This design was run with a modified .lib file in place of the original IHP SG13G2 PDK's. Gate delays, capacitances and power were changed (see the excerpt below), so these are not the results of the original IHP SG13G2. The PDK's .lef, .gds and wire RC files are unchanged.

`config.mk`:
```
export PLATFORM = ihp-sg13g2
export DESIGN_NAME = hazard_scoreboard_flat
export DESIGN_NICKNAME = d
export VERILOG_FILES = /design/src/rtl/hazard_scoreboard_if.sv /design/src/rtl/hazard_scoreboard.sv /design/src/flat_wrapper.sv
export SDC_FILE = /design/constraint.sdc
export NUM_CORES = 1
export LEC_CHECK = 0
export BUFFER_PORTS_ARGS = -buffer_cell sg13g2_buf_2
export CORE_MARGIN = 30
export CORE_UTILIZATION = 44
export CTS_CLUSTER_DIAMETER = 200
export DETAILED_ROUTE_END_ITERATION = 8
export LIB_FILES = /design/modified/sg13g2_stdcell_typ_1p20V_25C.lib
export PLACE_DENSITY = 0.72
export REMOVE_ABC_BUFFERS = 1
export SYNTH_ARGS = -nofsm -noshare
export SYNTH_HDL_FRONTEND = slang
export SYNTH_SLANG_ARGS = --single-unit
```
`constraint.sdc`:
```
create_clock -name clk_i -period 3.9 [get_ports clk_i]
set_input_delay 1.17 -clock clk_i [delete_from_list [all_inputs] [get_ports clk_i]]
set_output_delay 1.17 -clock clk_i [all_outputs]
set_load 0.01 [all_outputs]
```
`src/rtl/hazard_scoreboard_if.sv`:
```
// Decode-side handshake bundle for the hazard scoreboard: decode-stage
// instruction attributes in, pipeline enables and stall statistics out.
interface hazard_scoreboard_if #(
    parameter int CNT_W = 16
);
    logic [31:0]      instruction_i;
    logic             instr_valid_i;
    logic             uses_rt_i;
    logic [4:0]       dest_reg_i;
    logic             dest_write_i;
    logic             is_load_i;
    logic             flush_i;
    logic             pc_write_o;
    logic             decode_reg_write_o;
    logic             mux_control_o;
    logic [1:0]       hazard_stage_o;
    logic [2:0]       stall_run_o;
    logic [CNT_W-1:0] stall_total_o;

    modport master (
        output instruction_i, instr_valid_i, uses_rt_i, dest_reg_i,
               dest_write_i, is_load_i, flush_i,
        input  pc_write_o, decode_reg_write_o, mux_control_o,
               hazard_stage_o, stall_run_o, stall_total_o
    );

    modport slave (
        input  instruction_i, instr_valid_i, uses_rt_i, dest_reg_i,
               dest_write_i, is_load_i, flush_i,
        output pc_write_o, decode_reg_write_o, mux_control_o,
               hazard_stage_o, stall_run_o, stall_total_o
    );
endinterface

```
`src/rtl/hazard_scoreboard.sv`:
```
// Load-use / RAW hazard unit: shifts the destinations of the last DEPTH issued
// instructions and stalls decode while a source register is still in flight.
module hazard_scoreboard #(
    parameter int DEPTH      = 2,
    parameter int FORWARD_EN = 0,
    parameter int CNT_W      = 16
) (
    input logic               clk_i,
    input logic               rst_i,
    hazard_scoreboard_if.slave sb_if
);

    logic [DEPTH-1:0] valid_q, valid_d;
    logic [DEPTH-1:0] load_q, load_d;
    logic [4:0]       dest_q [DEPTH];
    logic [4:0]       dest_d [DEPTH];
    logic [2:0]       stall_run_q, stall_run_d;
    logic [CNT_W-1:0] stall_total_q, stall_total_d;

    logic [4:0]       rs_s, rt_s;
    logic [DEPTH-1:0] match_s, qual_s;
    logic [1:0]       stage_s;
    logic             stall_s, issue_s;
    logic             unused_instr_s;

    assign rs_s           = sb_if.instruction_i[25:21];
    assign rt_s           = sb_if.instruction_i[20:16];
    assign unused_instr_s = ^{sb_if.instruction_i[31:26], sb_if.instruction_i[15:0]};

    // Per-entry source match; with forwarding only a load still in EX can't be bypassed.
    always_comb begin
        match_s = '0;
        qual_s  = '0;
        for (int k = 0; k < DEPTH; k++) begin
            match_s[k] = valid_q[k] && (dest_q[k] != 5'd0) &&
                         ((dest_q[k] == rs_s) || (sb_if.uses_rt_i && (dest_q[k] == rt_s)));
        end
        if (FORWARD_EN != 0) begin
            qual_s[0] = match_s[0] & load_q[0];
        end else begin
            qual_s = match_s;
        end
    end

    // Lowest matching entry index: scan from the oldest so the youngest wins.
    always_comb begin
        stage_s = 2'd0;
        for (int k = DEPTH - 1; k >= 0; k--) begin
            stage_s = qual_s[k] ? k[1:0] : stage_s;
        end
    end

    assign stall_s = ~rst_i & sb_if.instr_valid_i & ~sb_if.flush_i & (|qual_s);
    assign issue_s = sb_if.instr_valid_i & ~sb_if.flush_i & ~stall_s;

    // Pipeline enables with priority reset > flush > stall > normal.
    always_comb begin
        if (rst_i) begin
            sb_if.pc_write_o         = 1'b0;
            sb_if.decode_reg_write_o = 1'b0;
            sb_if.mux_control_o      = 1'b1;
        end else if (sb_if.flush_i) begin
            sb_if.pc_write_o         = 1'b1;
            sb_if.decode_reg_write_o = 1'b1;
            sb_if.mux_control_o      = 1'b1;
        end else if (stall_s) begin
            sb_if.pc_write_o         = 1'b0;
            sb_if.decode_reg_write_o = 1'b0;
            sb_if.mux_control_o      = 1'b1;
        end else begin
            sb_if.pc_write_o         = 1'b1;
            sb_if.decode_reg_write_o = 1'b1;
            sb_if.mux_control_o      = 1'b0;
        end
    end

    assign sb_if.hazard_stage_o = stall_s ? stage_s : 2'd0;
    assign sb_if.stall_run_o    = stall_run_q;
    assign sb_if.stall_total_o  = stall_total_q;

    // Scoreboard shift and saturating stall statistics.
    always_comb begin
        valid_d[0] = sb_if.dest_write_i & issue_s;
        dest_d[0]  = sb_if.dest_reg_i;
        load_d[0]  = sb_if.is_load_i & issue_s;
        for (int k = 1; k < DEPTH; k++) begin
            valid_d[k] = valid_q[k-1];
            dest_d[k]  = dest_q[k-1];
            load_d[k]  = load_q[k-1];
        end
        if (stall_s) begin
            stall_run_d = (stall_run_q == 3'd7) ? 3'd7 : (stall_run_q + 3'd1);
        end else begin
            stall_run_d = 3'd0;
        end
        if (stall_s && !(&stall_total_q)) begin
            stall_total_d = stall_total_q + {{(CNT_W-1){1'b0}}, 1'b1};
        end else begin
            stall_total_d = stall_total_q;
        end
    end

    // State register with synchronous reset.
    always_ff @(posedge clk_i) begin
        if (rst_i) begin
            valid_q       <= '0;
            load_q        <= '0;
            stall_run_q   <= 3'd0;
            stall_total_q <= '0;
            for (int k = 0; k < DEPTH; k++) begin
                dest_q[k] <= 5'd0;
            end
        end else begin
            valid_q       <= valid_d;
            load_q        <= load_d;
            stall_run_q   <= stall_run_d;
            stall_total_q <= stall_total_d;
            for (int k = 0; k < DEPTH; k++) begin
                dest_q[k] <= dest_d[k];
            end
        end
    end

endmodule
```
`src/flat_wrapper.sv`:
```
// flat-port wrapper written by rule: the top's interface ports become plain ports
module hazard_scoreboard_flat 
#(
    parameter int DEPTH      = 2,
    parameter int FORWARD_EN = 0,
    parameter int CNT_W      = 16
)
  (clk_i, rst_i, sb_if_instruction_i, sb_if_instr_valid_i, sb_if_uses_rt_i, sb_if_dest_reg_i, sb_if_dest_write_i, sb_if_is_load_i, sb_if_flush_i, sb_if_pc_write_o, sb_if_decode_reg_write_o, sb_if_mux_control_o, sb_if_hazard_stage_o, sb_if_stall_run_o, sb_if_stall_total_o);
  hazard_scoreboard_if #(.CNT_W(CNT_W)) sb_if_i ();
  input logic clk_i;
  input logic rst_i;
  input wire logic [$bits(sb_if_i.instruction_i)-1:0] sb_if_instruction_i;
  input wire logic [$bits(sb_if_i.instr_valid_i)-1:0] sb_if_instr_valid_i;
  input wire logic [$bits(sb_if_i.uses_rt_i)-1:0] sb_if_uses_rt_i;
  input wire logic [$bits(sb_if_i.dest_reg_i)-1:0] sb_if_dest_reg_i;
  input wire logic [$bits(sb_if_i.dest_write_i)-1:0] sb_if_dest_write_i;
  input wire logic [$bits(sb_if_i.is_load_i)-1:0] sb_if_is_load_i;
  input wire logic [$bits(sb_if_i.flush_i)-1:0] sb_if_flush_i;
  output wire logic [$bits(sb_if_i.pc_write_o)-1:0] sb_if_pc_write_o;
  output wire logic [$bits(sb_if_i.decode_reg_write_o)-1:0] sb_if_decode_reg_write_o;
  output wire logic [$bits(sb_if_i.mux_control_o)-1:0] sb_if_mux_control_o;
  output wire logic [$bits(sb_if_i.hazard_stage_o)-1:0] sb_if_hazard_stage_o;
  output wire logic [$bits(sb_if_i.stall_run_o)-1:0] sb_if_stall_run_o;
  output wire logic [$bits(sb_if_i.stall_total_o)-1:0] sb_if_stall_total_o;
  assign sb_if_i.instruction_i = sb_if_instruction_i;
  assign sb_if_i.instr_valid_i = sb_if_instr_valid_i;
  assign sb_if_i.uses_rt_i = sb_if_uses_rt_i;
  assign sb_if_i.dest_reg_i = sb_if_dest_reg_i;
  assign sb_if_i.dest_write_i = sb_if_dest_write_i;
  assign sb_if_i.is_load_i = sb_if_is_load_i;
  assign sb_if_i.flush_i = sb_if_flush_i;
  assign sb_if_pc_write_o = sb_if_i.pc_write_o;
  assign sb_if_decode_reg_write_o = sb_if_i.decode_reg_write_o;
  assign sb_if_mux_control_o = sb_if_i.mux_control_o;
  assign sb_if_hazard_stage_o = sb_if_i.hazard_stage_o;
  assign sb_if_stall_run_o = sb_if_i.stall_run_o;
  assign sb_if_stall_total_o = sb_if_i.stall_total_o;
  hazard_scoreboard #(.DEPTH(DEPTH), .FORWARD_EN(FORWARD_EN), .CNT_W(CNT_W)) u_core (.clk_i(clk_i), .rst_i(rst_i), .sb_if(sb_if_i));
endmodule
```
`ihp-sg13g2_excerpts/config.mk`:
```
# Some lines of ihp-sg13g2/config.mk
# The design's config.mk overrides what is set with ?=.
export DONT_USE_CELLS += \
sg13g2_lgcp_1 \
sg13g2_sighold \
sg13g2_slgcp_1 \
sg13g2_dfrbp_2
export CORE_MARGIN ?= 17.5
export PLACE_DENSITY ?= 0.65
export MIN_ROUTING_LAYER    ?= Metal2
export MAX_ROUTING_LAYER    ?= Metal5
```
`ihp-sg13g2_excerpts/tech.lef`:
```
# Some lines of ihp-sg13g2/lef/sg13g2_tech.lef
LAYER Metal2
  TYPE ROUTING ;
  DIRECTION VERTICAL ;
  PITCH 0.48 ;
  WIDTH 0.20 ;
END Metal2
LAYER Metal3
  TYPE ROUTING ;
  DIRECTION HORIZONTAL ;
  PITCH 0.42 ;
  WIDTH 0.20 ;
END Metal3
LAYER Metal4
  TYPE ROUTING ;
  DIRECTION VERTICAL ;
  PITCH 0.48 ;
  WIDTH 0.20 ;
END Metal4
LAYER Metal5
  TYPE ROUTING ;
  DIRECTION HORIZONTAL ;
  PITCH 0.42 ;
  WIDTH 0.20 ;
END Metal5
# Some lines of ihp-sg13g2/lef/sg13g2_stdcell.lef
SITE CoreSite
  CLASS CORE ;
  SIZE 0.48 BY 3.78 ;
END CoreSite
```
`ihp-sg13g2_excerpts/setRC.tcl`:
```
# Some lines of ihp-sg13g2/setRC.tcl
# Resistance in kohm and capacitance in pF, per um of wire. Final timing uses extracted values instead.
set_layer_rc -layer Metal2 -resistance 2.53519E-03 -capacitance 1.69121E-04
set_layer_rc -layer Metal3 -resistance 1.54329E-03 -capacitance 1.82832E-04
set_layer_rc -layer Metal4 -resistance 6.31424E-04 -capacitance 1.66454E-04
set_layer_rc -layer Metal5 -resistance 6.84051E-04 -capacitance 8.57431E-05
set_wire_rc -signal -resistance 2.07259E-03 -capacitance 1.73072E-04
set_wire_rc -clock -resistance 2.48603E-03 -capacitance 1.44812E-04
```
`ihp-sg13g2_excerpts/modified/cells.lib`:
```
/* modified .lib: these are not the original PDK's values */
/* An excerpt, not the whole library; the values are the modified ones that the flow read. It holds,
   for a selection of cell families, the type with the most total area after synthesis of run 1. It
   also covers part of the worst setup path after layout of run 1. Some of that path's arcs have
   their delay table, with only the index points near the path's slews and loads. Of an arc's
   conditions, only those that set its delay on the path are kept. The other tables are samples, cut
   to their first index points. Everything else is left out. */
/* /design/modified/sg13g2_stdcell_typ_1p20V_25C.lib (modified) */
library (sg13g2_stdcell_typ_1p20V_25C) {
  delay_model : table_lookup;
  capacitive_load_unit (1,pf);
  leakage_power_unit : "1pW";
  time_unit : "1ns";
  voltage_unit : "1V";
  input_threshold_pct_fall : 50;
  input_threshold_pct_rise : 50;
  nom_voltage : 1.2;
  output_threshold_pct_fall : 50;
  output_threshold_pct_rise : 50;
  slew_lower_threshold_pct_fall : 20;
  slew_lower_threshold_pct_rise : 20;
  slew_upper_threshold_pct_fall : 80;
  slew_upper_threshold_pct_rise : 80;
  power_lut_template (POWER_7x7ds1) {
    variable_1 : input_transition_time;
    variable_2 : total_output_net_capacitance;
  }
  lu_table_template (TIMING_DELAY_7x7ds1) {
    variable_1 : input_net_transition;
    variable_2 : total_output_net_capacitance;
  }
  power_lut_template (passive_POWER_7x1ds1) {
    variable_1 : input_transition_time;
  }
  cell (sg13g2_a21oi_1) {
    area : 9.072;
    cell_leakage_power : 89.2921;
    pin (Y) {
      direction : "output";
      function : "!((A1*A2)+B1)";
    }
    pin (A1) {
      direction : "input";
      capacitance : 0.00286322;
    }
    pin (A2) {
      direction : "input";
      capacitance : 0.00289702;
    }
    pin (B1) {
      direction : "input";
      capacitance : 0.00273438;
    }
  }
  cell (sg13g2_a21oi_2) {
    area : 14.5152;
    pin (Y) {
      direction : "output";
      function : "!((A1*A2)+B1)";
      timing () {
        related_pin : "A2";
        timing_sense : negative_unate;
        timing_type : combinational;
        cell_rise (TIMING_DELAY_7x7ds1) {
          index_1 ("0.0186, 0.0966");
          index_2 ("0.001, 0.0468, 0.078");
          values ( \
            "0.0423262, 0.15415, 0.229124", \
            "0.0651953, 0.18165, 0.25673" \
          );
        }
      }
    }
    pin (A1) {
      direction : "input";
      capacitance : 0.00552239;
    }
    pin (A2) {
      direction : "input";
      capacitance : 0.00577627;
    }
    pin (B1) {
      direction : "input";
      capacitance : 0.0053581;
    }
  }
  cell (sg13g2_and3_1) {
    area : 12.7008;
    cell_leakage_power : 95.3303;
    pin (X) {
      direction : "output";
      function : "(A*B*C)";
      timing () {
        related_pin : "A";
        timing_sense : positive_unate;
        timing_type : combinational;
        cell_rise (TIMING_DELAY_7x7ds1) {
          index_1 ("0.0186, 0.0966, 0.174");
          index_2 ("0.001, 0.0234");
          values ( \
            "0.0458492, 0.0844091", \
            "0.062067, 0.100887", \
            "0.073873, 0.113476" \
          );
        }
      }
    }
    pin (A) {
      direction : "input";
      capacitance : 0.00197786;
    }
    pin (B) {
      direction : "input";
      capacitance : 0.00196124;
    }
    pin (C) {
      direction : "input";
      capacitance : 0.00196753;
    }
  }
  cell (sg13g2_buf_2) {
    area : 9.072;
    pin (X) {
      direction : "output";
      function : "A";
      timing () {
        related_pin : "A";
        timing_sense : positive_unate;
        timing_type : combinational;
        cell_rise (TIMING_DELAY_7x7ds1) {
          index_1 ("0.0186, 0.0966, 0.174");
          index_2 ("0.001, 0.0468, 0.078");
          values ( \
            "0.033641, 0.0757212, 0.10198", \
            "0.056105, 0.0988338, 0.125064", \
            "0.0706398, 0.114257, 0.140528" \
          );
        }
      }
    }
    pin (A) {
      direction : "input";
      capacitance : 0.00204302;
    }
  }
  cell (sg13g2_buf_4) {
    area : 14.5152;
    cell_leakage_power : 229.401;
    pin (X) {
      direction : "output";
      function : "A";
    }
    pin (A) {
      direction : "input";
      capacitance : 0.00288768;
    }
  }
  cell (sg13g2_dfrbpq_1) {
    area : 48.9888;
    cell_leakage_power : 239.943;
    pin (Q) {
      direction : "output";
      function : "IQ";
      timing () {
        related_pin : "CLK";
        timing_sense : non_unate;
        timing_type : rising_edge;
        cell_rise (TIMING_DELAY_7x7ds1) {
          index_1 ("0.0186, 0.0966, 0.174");
          index_2 ("0.001, 0.0234, 0.039");
          values ( \
            "0.0765929, 0.108562, 0.129787", \
            "0.0950027, 0.127254, 0.148536", \
            "0.10758, 0.139772, 0.161049" \
          );
        }
      }
    }
    pin (CLK) {
      direction : "input";
      capacitance : 0.00252041;
      internal_power () {
        rise_power (passive_POWER_7x1ds1) {
          index_1 ("0.0186, 0.0966");
          values ( \
            "0.0119305, 0.0115133" \
          );
        }
      }
    }
    pin (D) {
      direction : "input";
      capacitance : 0.00129185;
    }
    pin (RESET_B) {
      direction : "input";
      capacitance : 0.00462886;
    }
    ff (IQ,IQN) {
      clear : "RESET_B'";
      clocked_on : "CLK";
      next_state : "D";
    }
  }
  cell (sg13g2_inv_1) {
    area : 5.4432;
    cell_leakage_power : 30.8716;
    pin (Y) {
      direction : "output";
      function : "!(A)";
      timing () {
        related_pin : "A";
        timing_sense : negative_unate;
        timing_type : combinational;
        cell_rise (TIMING_DELAY_7x7ds1) {
          index_1 ("0.0186, 0.0966, 0.174");
          index_2 ("0.001, 0.0234");
          values ( \
            "0.0183026, 0.0755582", \
            "0.0354517, 0.113367", \
            "0.0440188, 0.143317" \
          );
        }
      }
    }
    pin (A) {
      direction : "input";
      capacitance : 0.00212191;
    }
  }
  cell (sg13g2_mux2_1) {
    area : 18.144;
    cell_leakage_power : 184.754;
    pin (X) {
      direction : "output";
      function : "(!S*A0)+(S*A1)";
      timing () {
        related_pin : "A0";
        timing_sense : positive_unate;
        timing_type : combinational;
        cell_rise (TIMING_DELAY_7x7ds1) {
          index_1 ("0.0186, 0.0966");
          index_2 ("0.001, 0.0234");
          values ( \
            "0.055989, 0.106037", \
            "0.081157, 0.13144" \
          );
        }
      }
    }
    pin (A0) {
      direction : "input";
      capacitance : 0.00244688;
    }
    pin (A1) {
      direction : "input";
      capacitance : 0.00253846;
    }
    pin (S) {
      direction : "input";
      capacitance : 0.00444427;
    }
  }
  cell (sg13g2_nand2_1) {
    area : 7.2576;
    cell_leakage_power : 38.1854;
    pin (Y) {
      direction : "output";
      function : "!(A*B)";
    }
    pin (A) {
      direction : "input";
      capacitance : 0.00277049;
    }
    pin (B) {
      direction : "input";
      capacitance : 0.002859;
    }
  }
  cell (sg13g2_nand2b_1) {
    area : 9.072;
    pin (Y) {
      direction : "output";
      function : "!(!A_N*B)";
      timing () {
        related_pin : "B";
        timing_sense : negative_unate;
        timing_type : combinational;
        cell_rise (TIMING_DELAY_7x7ds1) {
          index_1 ("0.0186, 0.0966, 0.174, 0.3294");
          index_2 ("0.001, 0.0234, 0.039");
          values ( \
            "0.0227563, 0.0787239, 0.116503", \
            "0.0455351, 0.11643, 0.155148", \
            "0.0575707, 0.146577, 0.189615", \
            "0.0736514, 0.193834, 0.247525" \
          );
        }
      }
    }
    pin (A_N) {
      direction : "input";
      capacitance : 0.00215249;
    }
    pin (B) {
      direction : "input";
      capacitance : 0.00290436;
    }
  }
  cell (sg13g2_nor2b_1) {
    area : 9.072;
    cell_leakage_power : 113.324;
    pin (Y) {
      direction : "output";
      function : "!(A+!B_N)";
    }
    pin (A) {
      direction : "input";
      capacitance : 0.00242649;
    }
    pin (B_N) {
      direction : "input";
      capacitance : 0.00188072;
    }
  }
  cell (sg13g2_nor4_1) {
    area : 10.8864;
    pin (Y) {
      direction : "output";
      function : "!(A+B+C+D)";
      timing () {
        related_pin : "B";
        timing_sense : negative_unate;
        timing_type : combinational;
        cell_rise (TIMING_DELAY_7x7ds1) {
          index_1 ("0.0186, 0.0966, 0.174");
          index_2 ("0.001, 0.0234");
          values ( \
            "0.08212, 0.279584", \
            "0.100666, 0.299039", \
            "0.113068, 0.314582" \
          );
        }
      }
    }
    pin (A) {
      direction : "input";
      capacitance : 0.002479;
    }
    pin (B) {
      direction : "input";
      capacitance : 0.00249249;
    }
    pin (C) {
      direction : "input";
      capacitance : 0.00246703;
    }
    pin (D) {
      direction : "input";
      capacitance : 0.00235105;
    }
  }
  cell (sg13g2_o21ai_1) {
    area : 9.072;
    cell_leakage_power : 53.1888;
    pin (Y) {
      direction : "output";
      function : "!((A1+A2)*B1)";
      timing () {
        related_pin : "A1";
        timing_sense : negative_unate;
        timing_type : combinational;
        cell_rise (TIMING_DELAY_7x7ds1) {
          index_1 ("0.0186, 0.0966, 0.174");
          index_2 ("0.001, 0.0234, 0.039");
          values ( \
            "0.0380997, 0.127467, 0.188661", \
            "0.0543485, 0.145938, 0.207293", \
            "0.0649139, 0.161746, 0.223325" \
          );
        }
      }
      internal_power () {
        related_pin : "B1";
        rise_power (POWER_7x7ds1) {
          index_1 ("0.0186, 0.0966, 0.174");
          index_2 ("0.001, 0.0234");
          values ( \
            "0.00163983, 0.00213711", \
            "0.00149133, 0.00190857", \
            "0.0016349, 0.0017685" \
          );
        }
      }
    }
    pin (A1) {
      direction : "input";
      capacitance : 0.00262981;
    }
    pin (A2) {
      direction : "input";
      capacitance : 0.00260567;
    }
    pin (B1) {
      direction : "input";
      capacitance : 0.00250351;
    }
  }
  cell (sg13g2_or2_1) {
    area : 9.072;
    pin (X) {
      direction : "output";
      function : "(A+B)";
      timing () {
        related_pin : "A";
        timing_sense : positive_unate;
        timing_type : combinational;
        cell_rise (TIMING_DELAY_7x7ds1) {
          index_1 ("0.0186, 0.0966");
          index_2 ("0.001, 0.0234");
          values ( \
            "0.0411477, 0.0893089", \
            "0.0682772, 0.11682" \
          );
        }
      }
    }
    pin (A) {
      direction : "input";
      capacitance : 0.00229594;
    }
    pin (B) {
      direction : "input";
      capacitance : 0.00213632;
    }
  }
  cell (sg13g2_or3_1) {
    area : 12.7008;
    cell_leakage_power : 53.6461;
    pin (X) {
      direction : "output";
      function : "(A+B+C)";
    }
    pin (A) {
      direction : "input";
      capacitance : 0.00241263;
    }
    pin (B) {
      direction : "input";
      capacitance : 0.0023507;
    }
    pin (C) {
      direction : "input";
      capacitance : 0.00223486;
    }
  }
  cell (sg13g2_tiehi) {
    area : 7.2576;
    cell_leakage_power : 42.9689;
    pin (L_HI) {
      direction : "output";
      function : "1";
    }
  }
  cell (sg13g2_xor2_1) {
    area : 14.5152;
    cell_leakage_power : 103.498;
    pin (X) {
      direction : "output";
      function : "(A^B)";
      timing () {
        related_pin : "A";
        timing_sense : positive_unate;
        timing_type : combinational;
        when : "!B";
        cell_fall (TIMING_DELAY_7x7ds1) {
          index_1 ("0.0186, 0.0966");
          index_2 ("0.001, 0.0234");
          values ( \
            "0.056977, 0.0969735", \
            "0.0757783, 0.116434" \
          );
        }
      }
      internal_power () {
        related_pin : "B";
        rise_power (POWER_7x7ds1) {
          index_1 ("0.0186, 0.0966, 0.174");
          index_2 ("0.001, 0.0234");
          values ( \
            "0.00756998, 0.00712394", \
            "0.0068276, 0.00676847", \
            "0.00666179, 0.00668436" \
          );
        }
      }
    }
    pin (A) {
      direction : "input";
      capacitance : 0.00557291;
    }
    pin (B) {
      direction : "input";
      capacitance : 0.00498154;
    }
  }
}
```
# results with the modified .lib
Cells and area after synthesis of run 1, for the excerpt's cell types

Cells by type:

| library cell     | number | area (um2) |
|---|---|---|
| dfrbpq_1         | 31     | 1518.7 |
| xor2_1           | 16     | 232.2 |
| o21ai_1          | 17     | 154.2 |
| nor2b_1          | 14     | 127.0 |
| a21oi_1          | 11     | 99.8 |
| or3_1            | 5      | 63.5 |
| mux2_1           | 3      | 54.4 |
| nand2_1          | 7      | 50.8 |
| inv_1            | 9      | 49.0 |
| a21oi_2          | 3      | 43.5 |
| buf_4            | 3      | 43.5 |
| nor4_1           | 4      | 43.5 |
| nand2b_1         | 3      | 27.2 |
| and3_1           | 2      | 25.4 |
| or2_1            | 2      | 18.1 |
| tiehi            | 1      | 7.3 |
| other types (17) | 47     | 524.3 |
| total            | 178    | 3082.6 |

Cell delays on the worst setup path of the routed design of run 1

Extracted parasitics: loads include the wires, and delays are computed at the effective capacitance, not at the whole load.

Path kind: in2out
Input arrival: 1.1700 ns

Arc by arc:

| library cell | timing arc | transitions | wire delay to the input (ns) | input transition (ns) | fanout | load (pF) | cell delay (ns) | arrival at the output (ns) |
|---|---|---|---|---|---|---|---|---|
| buf_2        | A->X       | fall->fall  | 0.0000                       | 0.0001                | 2      | 0.0128    | 0.0409          | 1.2109 |
| xor2_1       | A->X       | fall->fall  | 0.0001                       | 0.0187                | 1      | 0.0035    | 0.0615          | 1.2725 |
| nor4_1       | B->Y       | fall->rise  | 0.0000                       | 0.0302                | 1      | 0.0072    | 0.1394          | 1.4119 |
| nand3_1      | B->Y       | rise->fall  | 0.0001                       | 0.1296                | 1      | 0.0068    | 0.1089          | 1.5208 |
| a21oi_2      | A2->Y      | fall->rise  | 0.0000                       | 0.0764                | 5      | 0.0203    | 0.1077          | 1.6286 |
| or2_1        | A->X       | rise->rise  | 0.0002                       | 0.0899                | 4      | 0.0179    | 0.1026          | 1.7314 |
| a21oi_1      | A2->Y      | rise->fall  | 0.0001                       | 0.0593                | 4      | 0.0160    | 0.1037          | 1.8352 |
| nand2b_1     | B->Y       | fall->rise  | 0.0002                       | 0.1004                | 1      | 0.0032    | 0.0530          | 1.8885 |
| buf_2        | A->X       | rise->rise  | 0.0000                       | 0.0378                | 1      | 0.0153    | 0.0523          | 1.9408 |

Data arrival time: 1.9411 ns
Required time: 2.7300 ns
Setup slack: 0.7889 ns

# results with the modified .lib
==> summary.md, run 1 <==
| Metric | Value |
|---|---|
| Top-count cell post-synth | `dfrbpq_1` |
| GP Congestion | `0.534` |
| Hold_sp | `u_core.valid_q[0]` |
| Reg area | `1520 um2` |
| Endpoint of the worst hold path | `u_core.valid_q[1]` |
| Clk slew on worst S/H paths | `0.02 ns` |
| CTS buffer count | `9` |
| Tap cells | `0` |
| Post-Route WL | `5820 um` |
| Max Cap Viol | `0` |
| Largest net degree at the start of global routing | `9` |
| Via/cell ratio | `5.11` |
| GRT Max-Usage Layer | `Metal2` |
| Rows | `22` |
| Grt Metal4 use | `0` |
| Via count | `1324` |
| Synth top area share | `0.493` |
| Clock Latency Late Sink | `0.12 ns` |
| Clk root buf | `buf_4` |
| Grt ovf | `0` |
| Top Ports | `68` |
| Post-route ant nets | `0` |
| Synth area leader | `dfrbpq_1` |
| Port bufs | `43` |
| Status | `finished clean` |
| Max-fanout violation count | `0` |
| Cell variety after synth | `33` |
| Initial antenna violation count | `0` |
| First-pass GRT wire length | `8770 um` |
| Initial Util | `0.446` |
| Placed cells | `249` |
| DPL Wire Length | `4640 um` |
| Seq cells post-synth | `31` |
| Reg2reg setup slack | `2.87 ns` |
| H-tree Lvls | `3` |
| Post-layout net count | `304` |
| RSZ-0062 raised after global routing | `false` |
| Max Transition Viols Final | `0` |
| Die width | `144 um` |
| Leak pwr | `0.149 uW` |
| Layout Skew | `0.00450 ns` |
| Power per cell area | `177 nW/um2` |
| Metal2 GRT Util | `0.106` |
| Antenna diodes | `0` |
| Final cell count without fillers | `259` |
| Final core utilization | `0.548` |
| CTS tree | `done` |
| Final setup fails | `0` |
| Crit. End Element | `primary output` |
| R2r worst-path depth | `8` |
| Tightest Pin Transition | `0.180 ns` |
| Die H | `144 um` |
| Synth warn | `1` |
| Reg2reg start | `u_core.sb_if.stall_total_o[1]` |
| Slew margin rel. | `0.928` |
| Total Neg Setup Slack | `0 ns` |
| Final hold slack | `0.140 ns` |
| Tot GR Track Use | `0.0408` |
| Vias in the first global route | `1394` |
| Ratio of final minimum period to clock period | `0.798` |
| Final number of hold-violating endpoints | `0` |
| Register area share after synthesis | `0.493` |
| R2r endpoint | `u_core.sb_if.stall_total_o[3]` |
| Clock Path Buffers | `2` |
| DRT Pass-1 Iters | `4` |
| Core area | `6910 um2` |
| Max frequency | `321 MHz` |
| Largest cells by area after synthesis | `dfrbpq_1 49%, xor2_1 7.5%, o21ai_1 5.0%` |
| DRC errors left | `0` |
| WS Path Type | `primary input to primary output` |
| Min Tclk post-route | `3.11 ns` |
| VDD IR max | `0.00135 V` |
| Worst Path Arrival | `1.94 ns` |
| # fillers | `403` |
| Hold Crit Class | `flop to flop` |
| Synth Flop Type | `dfrbpq_1` |
| # Post-CTS Setup Buffers | `0` |
| Setup crit start kind | `primary input` |
| Post-CTS sizing | `0` |
| CTS Hold Bufs | `0` |
| Area taken by multi-input logic gates | `1400 um2` |
| CP Max Fanout | `5` |
| Synth cell count leaders | `31 x dfrbpq_1, 17 x o21ai_1, 16 x xor2_1, 14 x nor2b_1` |
| DIE AREA | `20600 um2` |
| Initial DRC count | `58` |
| Layout area overhead | `22.7%` |
| CTS sink cnt | `31` |
| Share of cells above drive strength 1 | `0.243` |
| Mapped Area | `3080 um2` |
| Post-Syn Instances | `178` |
| Worst path required time | `2.73 ns` |
| Metal3 Use GR | `0.0624` |
| WL/cell | `22.5 um` |
| Syn avg cell area | `17.3 um2` |
| Worst hold stages | `1` |
## worst max-delay path, stage by stage
cell and delay [ns]:
buf_2 0.04, xor2_1 0.06, nor4_1 0.14, nand3_1 0.11, a21oi_2 0.11, or2_1 0.10
a21oi_1 0.10, nand2b_1 0.05, buf_2 0.05
## metrics by stage
| step | total power (uW) | area (um2) | setup WS [ns] |
|---|---|---|---|
| 6_report | 669 | 3780 | 0.789 |
| 5_1_grt | 690 | 3780 | 0.696 |
| 4_1_cts | 673 | 3780 | 0.781 |
| 3_5_place_dp | 513 | 3640 | 0.781 |
| 3_3_place_gp | 512 | 3640 | 0.782 |
| 2_1_floorplan | 497 | 3200 | 0.932 |
## layout make-up
cell class,instances,area share
tie,32,0.0614
clock buffer,10,0.0384
timing repair buffer,49,0.115
multi-input combinational,128,0.371
inverter,9,0.0129
sequential,31,0.401
## state kept, by name, summed over array words and instances (netlist names)
| register | flops |
|---|---|
| u_core.dest_q | 10 |
| u_core.valid_q | 2 |
| u_core.sb_if.stall_total_o | 16 |
| u_core.sb_if.stall_run_o | 3 |
## cell families (layout without fill, tap and decap cells)
kind of cell / count (synthesis) / after routing / synth area share
flip-flops: 31 / 31 / 0.493
other: 2 / 32 / 0.00471
buffers and inverters: 17 / 68 / 0.0471
XOR/XNOR: 21 / 21 / 0.0989
AO/OA/AOI/OAI: 33 / 33 / 0.105
multiplexers: 3 / 3 / 0.0177
AND/OR/NAND/NOR: 71 / 71 / 0.234
## power breakdown
group | internal [uW] | total, uW | switching [uW]
sequential | 472 | 475 | 3.53
combinational | 19.2 | 35.0 | 15.7
clock | 88.1 | 159 | 70.7
total | 579 | 669 | 89.9
## worst max-delay path by stage
stage | start | end | slack, ns | cells after the start
6_report | sb_if_instruction_i[19] | sb_if_mux_control_o | 0.79 | 9
5_1_grt | sb_if_instruction_i[19] | sb_if_mux_control_o | 0.70 | 9
4_1_cts | sb_if_instruction_i[19] | sb_if_mux_control_o | 0.78 | 9
3_5_place_dp | sb_if_instruction_i[19] | sb_if_mux_control_o | 0.78 | 9
3_3_place_gp | sb_if_instruction_i[20] | sb_if_mux_control_o | 0.78 | 9
2_1_floorplan | sb_if_instruction_i[19] | sb_if_mux_control_o | 0.93 | 7
## cell usage in the layout, fill, tap and decap left out, drive strengths merged, types with 9 or more instances in the layout
master,instances
nor2,11
inv,9
nor2b,14
or3,9
o21ai,17
buf,59
a21oi,14
xor2,16
tiehi,31
dfrbpq,31
## per-layer routing
metal / routed length, um / vias up
Metal5: 0 / -
Metal1: - / 761
Metal4: 3 / 0
Metal3: 2570 / 2
Metal2: 3250 / 561
Note: power is estimated with default switching activity, not from simulation.
==> inputs of run 2 (changes only) <==
--- a/config.mk
+++ b/config.mk
@@ -11,7 +11,7 @@
 export CTS_CLUSTER_DIAMETER = 200
 export DETAILED_ROUTE_END_ITERATION = 8
 export LIB_FILES = /design/modified/sg13g2_stdcell_typ_1p20V_25C.lib
-export PLACE_DENSITY = 0.72
+export PLACE_DENSITY = 0.75
 export REMOVE_ABC_BUFFERS = 1
 export SYNTH_ARGS = -nofsm -noshare
 export SYNTH_HDL_FRONTEND = slang
==> constraint.sdc (replaced) <==
create_clock -name clk_i -period 2.55 [get_ports clk_i]
set_input_delay 0.765 -clock clk_i [delete_from_list [all_inputs] [get_ports clk_i]]
set_output_delay 0.765 -clock clk_i [all_outputs]
set_load 0.01 [all_outputs]
# results with the modified .lib
==> summary.md, run 2 (synthesis gave the netlist of run 1 again) <==
| Metric | Value |
|---|---|
| Status | `finished clean` |
| # Post-CTS Setup Buffers | `0 (unchanged)` |
| Hold Crit Class | `flop to flop` |
| Clock Latency Late Sink | `0.12 ns (about the same)` |
| Grt ovf | `0 (unchanged)` |
| Port bufs | `43 (unchanged)` |
| Pint | `885 uW (+53%)` |
| Worst path slowest cell | `nor4_1` |
| CTS Hold Bufs | `0 (unchanged)` |
| Clk slew on worst S/H paths | `0.02 ns (about the same)` |
| Final number of hold-violating endpoints | `0 (unchanged)` |
| Max frequency | `436 MHz` |
| Setup crit start kind | `primary input` |
| Rows | `22 (unchanged)` |
| Die width | `144 um (unchanged)` |
| Leak pwr | `0.148 uW (-0.25%)` |
| Metal4 WL post-DR | `16 um (+430%)` |
| Layout area overhead | `22.5%` |
| Sw Share | `0.127 (-0.00781)` |
| Metal3 routed WL | `2480 um (-3.5%)` |
| CTS sink cnt | `31 (unchanged)` |
| Top Ports | `68 (unchanged)` |
| Vias in the first global route | `1395 (+0.072%)` |
| Finished layout cell area | `3780 um2 (-0.19%)` |
| Part of the power in registers | `0.717 (+0.007)` |
| Slew margin rel. | `0.928 (about the same)` |
| Buf/Inv on CP | `2 (unchanged)` |
| Post-CTS sizing | `0 (unchanged)` |
| GP Congestion | `0.512 (-4.1%)` |
| Final setup fails | `0 (unchanged)` |
| Clk network pwr share | `0.230 (-0.007)` |
| Die H | `144 um (unchanged)` |
| Tap cells | `0 (unchanged)` |
| Initial antenna violation count | `0 (unchanged)` |
| Initial DRC count | `52 (-10%)` |
| RSZ-0062 raised after global routing | `false` |
| Post-Route WL | `5730 um (-1.6%)` |
| Logic gate share of total power | `0.053 (about the same)` |
| Worst Path Arrival | `1.53 ns (-0.41 ns)` |
| Total Neg Setup Slack | `0 ns (unchanged)` |
| Antenna diodes | `0 (unchanged)` |
| Via/cell ratio | `5.17 (+1.1%)` |
| Crit path largest cell delay | `0.12 ns (-0.02 ns)` |
| DRT Pass-1 Iters | `4 (unchanged)` |
| DIE AREA | `20600 um2 (unchanged)` |
| Ratio of final minimum period to clock period | `0.900` |
| Reg2reg setup slack | `1.52 ns (-1.35 ns)` |
| DPL Wire Length | `4690 um (+1.0%)` |
| Largest register FFs | `16 (unchanged)` |
| Clk root buf | `buf_4` |
| Clock Path Buffers | `2 (unchanged)` |
| Commonest cells after routing, fill and taps aside | `43 x buf_2, 31 x dfrbpq_1, 31 x tiehi` |
| WS Path Type | `primary input to primary output` |
| Max-fanout violation count | `0 (unchanged)` |
| Layout Skew | `0.00287 ns (-0.00163 ns)` |
| Post-route ant nets | `0 (unchanged)` |
| Post-Place Cell Area | `3630 um2 (-0.20%)` |
| Tightest Pin Transition | `0.180 ns (+0.000163 ns)` |
| # fillers | `407 (+0.99%)` |
| Worst path required time | `1.79 ns (-0.94 ns)` |
| Psw | `128 uW (+43%)` |
| Via count | `1334 (+0.76%)` |
| Tot GR Track Use | `0.0400 (-0.000793)` |
| DRC errors left | `0 (unchanged)` |
| CP Max Fanout | `5 (unchanged)` |
| Worst setup margin | `0.254 ns (-0.535 ns)` |
| Most common cell after layout, fill and taps aside | `buf_2` |
| VDD IR max | `0.00233 V (+72%)` |
| H-tree Lvls | `3 (unchanged)` |
| Cell repeated most along the worst path | `buf_2` |
| Power per cell area | `269 nW/um2 (+52%)` |
| Min Tclk post-route | `2.30 ns` |
| Placement Setup Slack | `0.266 ns (-0.515 ns)` |
| First-pass GRT wire length | `8550 um (-2.5%)` |
| Share of cells above drive strength 1 | `0.244 (+0.000943)` |
| WL/cell | `22.2 um (-1.2%)` |
| CP top delay family | `simple AND/OR/NAND/NOR gates` |
| Post-layout net count | `303 (-0.33%)` |
| Final core utilization | `0.547 (-0.00105)` |
| CP cell instances | `buf_2, xor2_1, nor4_1, nand3_1, a21oi_2, or2_1, a21oi_1, nand2b_1, buf_2` |
| Core area | `6910 um2 (unchanged)` |
| Initial Util | `0.446 (unchanged)` |
| Pwr Total | `1010 uW (+52%)` |
| CTS buffer count | `9 (unchanged)` |
| Wl on Metal2 | `3230 um (-0.58%)` |
| Max Transition Viols Final | `0 (unchanged)` |
| CTS tree | `done` |
| Largest net degree at the start of global routing | `9 (unchanged)` |
| Max Cap Viol | `0 (unchanged)` |
| Crit. End Element | `primary output` |
-- run 2: cell types whose count changed in the layout (fill, tap and decap cells not counted), sizes merged --
cell | previous run | this run
buf | 59 | 58
-- run 2: metal layers --
| metal | vias to the layer above | global-route usage | part of all wire |
|---|---|---|---|
| Metal4 | 2 | 0 | 0.0028 |
| Metal5 | - | 0 | 0.00035 |
| Metal1 | 766 | - | - |
| Metal2 | 556 | 0.105 | 0.56 |
| Metal3 | 10 | 0.0603 | 0.43 |
-- run 2: path summary, 6_finish.rpt --
path                                 start                       endpoint  cells past startpoint
max                sb_if_instruction_i[19]            sb_if_mux_control_o                      9
min                      u_core.valid_q[0]              u_core.valid_q[1]                      1
max reg2reg  u_core.sb_if.stall_total_o[1]  u_core.sb_if.stall_total_o[4]                      8
min reg2reg              u_core.valid_q[0]              u_core.valid_q[1]                      1
-- run 2: cell type report --
class | instances | area, um2 | share of cell area
clock buffer | 10 | 145 | 0.0384
multi-input combinational | 128 | 1400 | 0.372
inverter | 9 | 49.0 | 0.0130
sequential | 31 | 1520 | 0.402
timing repair buffer | 48 | 426 | 0.113
tie | 32 | 232 | 0.0615
-- run 2: worst reg2reg max path, stage by stage, from the launching register on --
cell      delay [ns]
dfrbpq_1        0.11
nand4_1         0.13
or2_1           0.15
nor4_2          0.17
a21oi_2         0.09
o21ai_1         0.08
buf_1           0.12
or3_2           0.08
a21oi_1         0.05
-- run 2: power groups by stage --
stage	Combinational [uW]	Sequential [uW]	Clock [uW]
6_report	53.6	727	233
5_1_grt	59.2	727	260
4_1_cts	53.0	727	242
3_5_place_dp	52.9	731	0
3_3_place_gp	52.0	731	0
2_1_floorplan	31.0	729	0
-- run 2: stage by stage --
stage / cells / hold WS [ns]
2_1_floorplan: 200 / 0.134
3_3_place_gp: 248 / 0.142
3_5_place_dp: 248 / 0.141
4_1_cts: 258 / 0.145
5_1_grt: 258 / 0.152
6_report: 258 / 0.145
==> inputs of run 3 (changes only) <==
--- a/config.mk
+++ b/config.mk
@@ -13,6 +13,7 @@
 export LIB_FILES = /design/modified/sg13g2_stdcell_typ_1p20V_25C.lib
 export PLACE_DENSITY = 0.75
 export REMOVE_ABC_BUFFERS = 1
+export SETUP_SLACK_MARGIN = 0.4
 export SYNTH_ARGS = -nofsm -noshare
 export SYNTH_HDL_FRONTEND = slang
 export SYNTH_SLANG_ARGS = --single-unit
# results with the modified .lib
==> summary.md, run 3 (synthesis gave the netlist of run 1 again) <==
| Metric | Value |
|---|---|
| Status | `finished clean` |
| Slew margin rel. | `0.928 (about the same)` |
| DIE AREA | `20600 um2 (unchanged)` |
| DPL Wire Length | `4690 um (unchanged)` |
| CTS Hold Bufs | `0 (unchanged)` |
| R2r worst-path depth | `8 (unchanged)` |
| CP top delay family | `simple AND/OR/NAND/NOR gates` |
| CTS tree | `done` |
| Post-route ant nets | `0 (unchanged)` |
| Finished layout cell area | `3900 um2 (+3.2%)` |
| # fillers | `398 (-2.2%)` |
| Max-fanout violation count | `0 (unchanged)` |
| Post-Route WL | `5810 um (+1.4%)` |
| Leak pwr | `0.145 uW (-2.4%)` |
| Antenna diodes | `0 (unchanged)` |
| WS Path Type | `primary input to primary output` |
| Metal4 WL post-DR | `33 um (+110%)` |
| Rows | `22 (unchanged)` |
| H-tree Lvls | `3 (unchanged)` |
| Largest net degree at the start of global routing | `9 (unchanged)` |
| Crit path from | `sb_if_instruction_i[20]` |
| Die width | `144 um (unchanged)` |
| DRT Pass-1 Iters | `4 (unchanged)` |
| Clk slew on worst S/H paths | `0.02 ns (about the same)` |
| CP cell instances | `buf_8, xor2_1, nor4_2, nand3_1, a21oi_2, or2_1, a21oi_2, nand2b_1, buf_2` |
| Worst Path Arrival | `1.38 ns (-0.15 ns)` |
| Post-layout net count | `310 (+2.3%)` |
| Tightest Pin Transition | `0.181 ns (+0.00133 ns)` |
| Final number of hold-violating endpoints | `0 (unchanged)` |
| GRT Max-Usage Layer | `Metal2` |
| Largest register FFs | `16 (unchanged)` |
| Via/cell ratio | `5.12 (-1.0%)` |
| R2r endpoint | `u_core.sb_if.stall_total_o[4]` |
| GP Congestion | `0.512 (unchanged)` |
| Post-Place Cell Area | `3630 um2 (unchanged)` |
| RSZ-0062 raised after global routing | `true` |
| Initial DRC count | `54 (+3.8%)` |
| Clock Path Buffers | `2 (unchanged)` |
| Total Neg Setup Slack | `0 ns (unchanged)` |
| Worst hold stages | `1 (unchanged)` |
| CTS sink cnt | `31 (unchanged)` |
| Crit path largest cell delay | `0.11 ns (about the same)` |
| Metal3 routed WL | `2540 um (+2.6%)` |
| Final setup fails | `0 (unchanged)` |
| Max Transition Viols Final | `0 (unchanged)` |
| Clock Latency Late Sink | `0.12 ns (about the same)` |
| CTS buffer count | `9 (unchanged)` |
| Via count | `1356 (+1.6%)` |
| Hold Crit Class | `flop to flop` |
| VDD IR max | `0.00233 V (+0.20%)` |
| Grt ovf | `0 (unchanged)` |
| Cell repeated most along the worst path | `a21oi_2` |
| Grt Metal4 use | `0 (unchanged)` |
| Min Tclk post-route | `2.15 ns (-0.150 ns)` |
| Share of cells above drive strength 1 | `0.249 (+0.00487)` |
| Port bufs | `43 (unchanged)` |
| Setup crit start kind | `primary input` |
| Commonest cells after routing, fill and taps aside | `41 x buf_2, 31 x dfrbpq_1, 31 x tiehi` |
| Ratio of final minimum period to clock period | `0.841 (-0.0589)` |
| Tap cells | `0 (unchanged)` |
| CP Max Fanout | `4 (-1)` |
| DRC errors left | `0 (unchanged)` |
| Power per cell area | `262 nW/um2 (-2.6%)` |
| Tot GR Track Use | `0.0401 (+0.0000992)` |
| First-pass GRT wire length | `8570 um (+0.26%)` |
| Core area | `6910 um2 (unchanged)` |
| Endpoint of the worst hold path | `u_core.valid_q[1]` |
| Reg2reg start | `u_core.sb_if.stall_total_o[1]` |
| Wl on Metal2 | `3230 um (about the same)` |
| Top Ports | `68 (unchanged)` |
| Layout Skew | `0.00284 ns (-0.0000307 ns)` |
| Max Cap Viol | `0 (unchanged)` |
| Hold_sp | `u_core.valid_q[0]` |
| Most common cell after layout, fill and taps aside | `buf_2` |
| Vias in the first global route | `1403 (+0.57%)` |
| Max frequency | `466 MHz (+7.0%)` |
| Buf/Inv on CP | `2 (unchanged)` |
| Die H | `144 um (unchanged)` |
| Clk root buf | `buf_4` |
| Worst path required time | `1.79 ns (about the same)` |
| Layout area overhead | `26.4%` |
| Reg2reg setup slack | `1.52 ns (about the same)` |
| Initial Util | `0.446 (unchanged)` |
| Metal3 Use GR | `0.0606 (+0.000350)` |
| Crit. End Element | `primary output` |
| WL/cell | `21.9 um (-1.3%)` |
| Worst path slowest cell | `nor4_2` |
| Initial antenna violation count | `0 (unchanged)` |
| Metal2 GRT Util | `0.105 (unchanged)` |
-- run 3: per-layer routing --
| metal | part of all wire | vias up |
|---|---|---|
| Metal4 | 0.0057 | 0 |
| Metal5 | 0 | - |
| Metal1 | - | 779 |
| Metal2 | 0.56 | 567 |
| Metal3 | 0.44 | 10 |
-- run 3: area by class of cell --
class                      instances  area (um2)  share of cell area
sequential                        31        1520               0.390
multi-input combinational        128        1420               0.365
timing repair buffer              55         528               0.135
tie                               32         232              0.0596
clock buffer                      10         145              0.0372
inverter                           9        49.0              0.0126
-- run 3: report_power, final --
group          switching, uW  internal, uW
logic                   25.4          33.5
clock network           98.8           134
registers               5.18           722
total                    129           890
-- run 3: worst max path at each step --
| stage | to | slack (ns) | cells after the start |
|---|---|---|---|
| floorplan | sb_if_mux_control_o | 0.39 | 7 |
| global placement | sb_if_mux_control_o | 0.27 | 9 |
| detailed placement | sb_if_mux_control_o | 0.27 | 9 |
| CTS | sb_if_mux_control_o | 0.41 | 9 |
| global route | sb_if_mux_control_o | 0.33 | 10 |
| finish | sb_if_mux_control_o | 0.40 | 9 |
-- run 3: repair_timing --
action / in CTS / in global routing
setup buffers: 2 / 5
pin swaps: 3 / 5
hold endpoints to repair: 0 / 0
gates resized for setup: 2 / 4
setup endpoints to repair: 3 / 3
-- run 3: metrics by stage --
step	std cells	power (uW)	util	hold slack, ns	setup WS [ns]
3_3_place_gp	248	783	0.526	0.142	0.272
2_1_floorplan	200	760	-	0.134	0.392
4_1_cts	260	1020	0.550	0.145	0.406
3_5_place_dp	248	784	0.526	0.141	0.266
6_report	265	1020	0.564	0.145	0.404
5_1_grt	265	1050	0.564	0.152	0.333
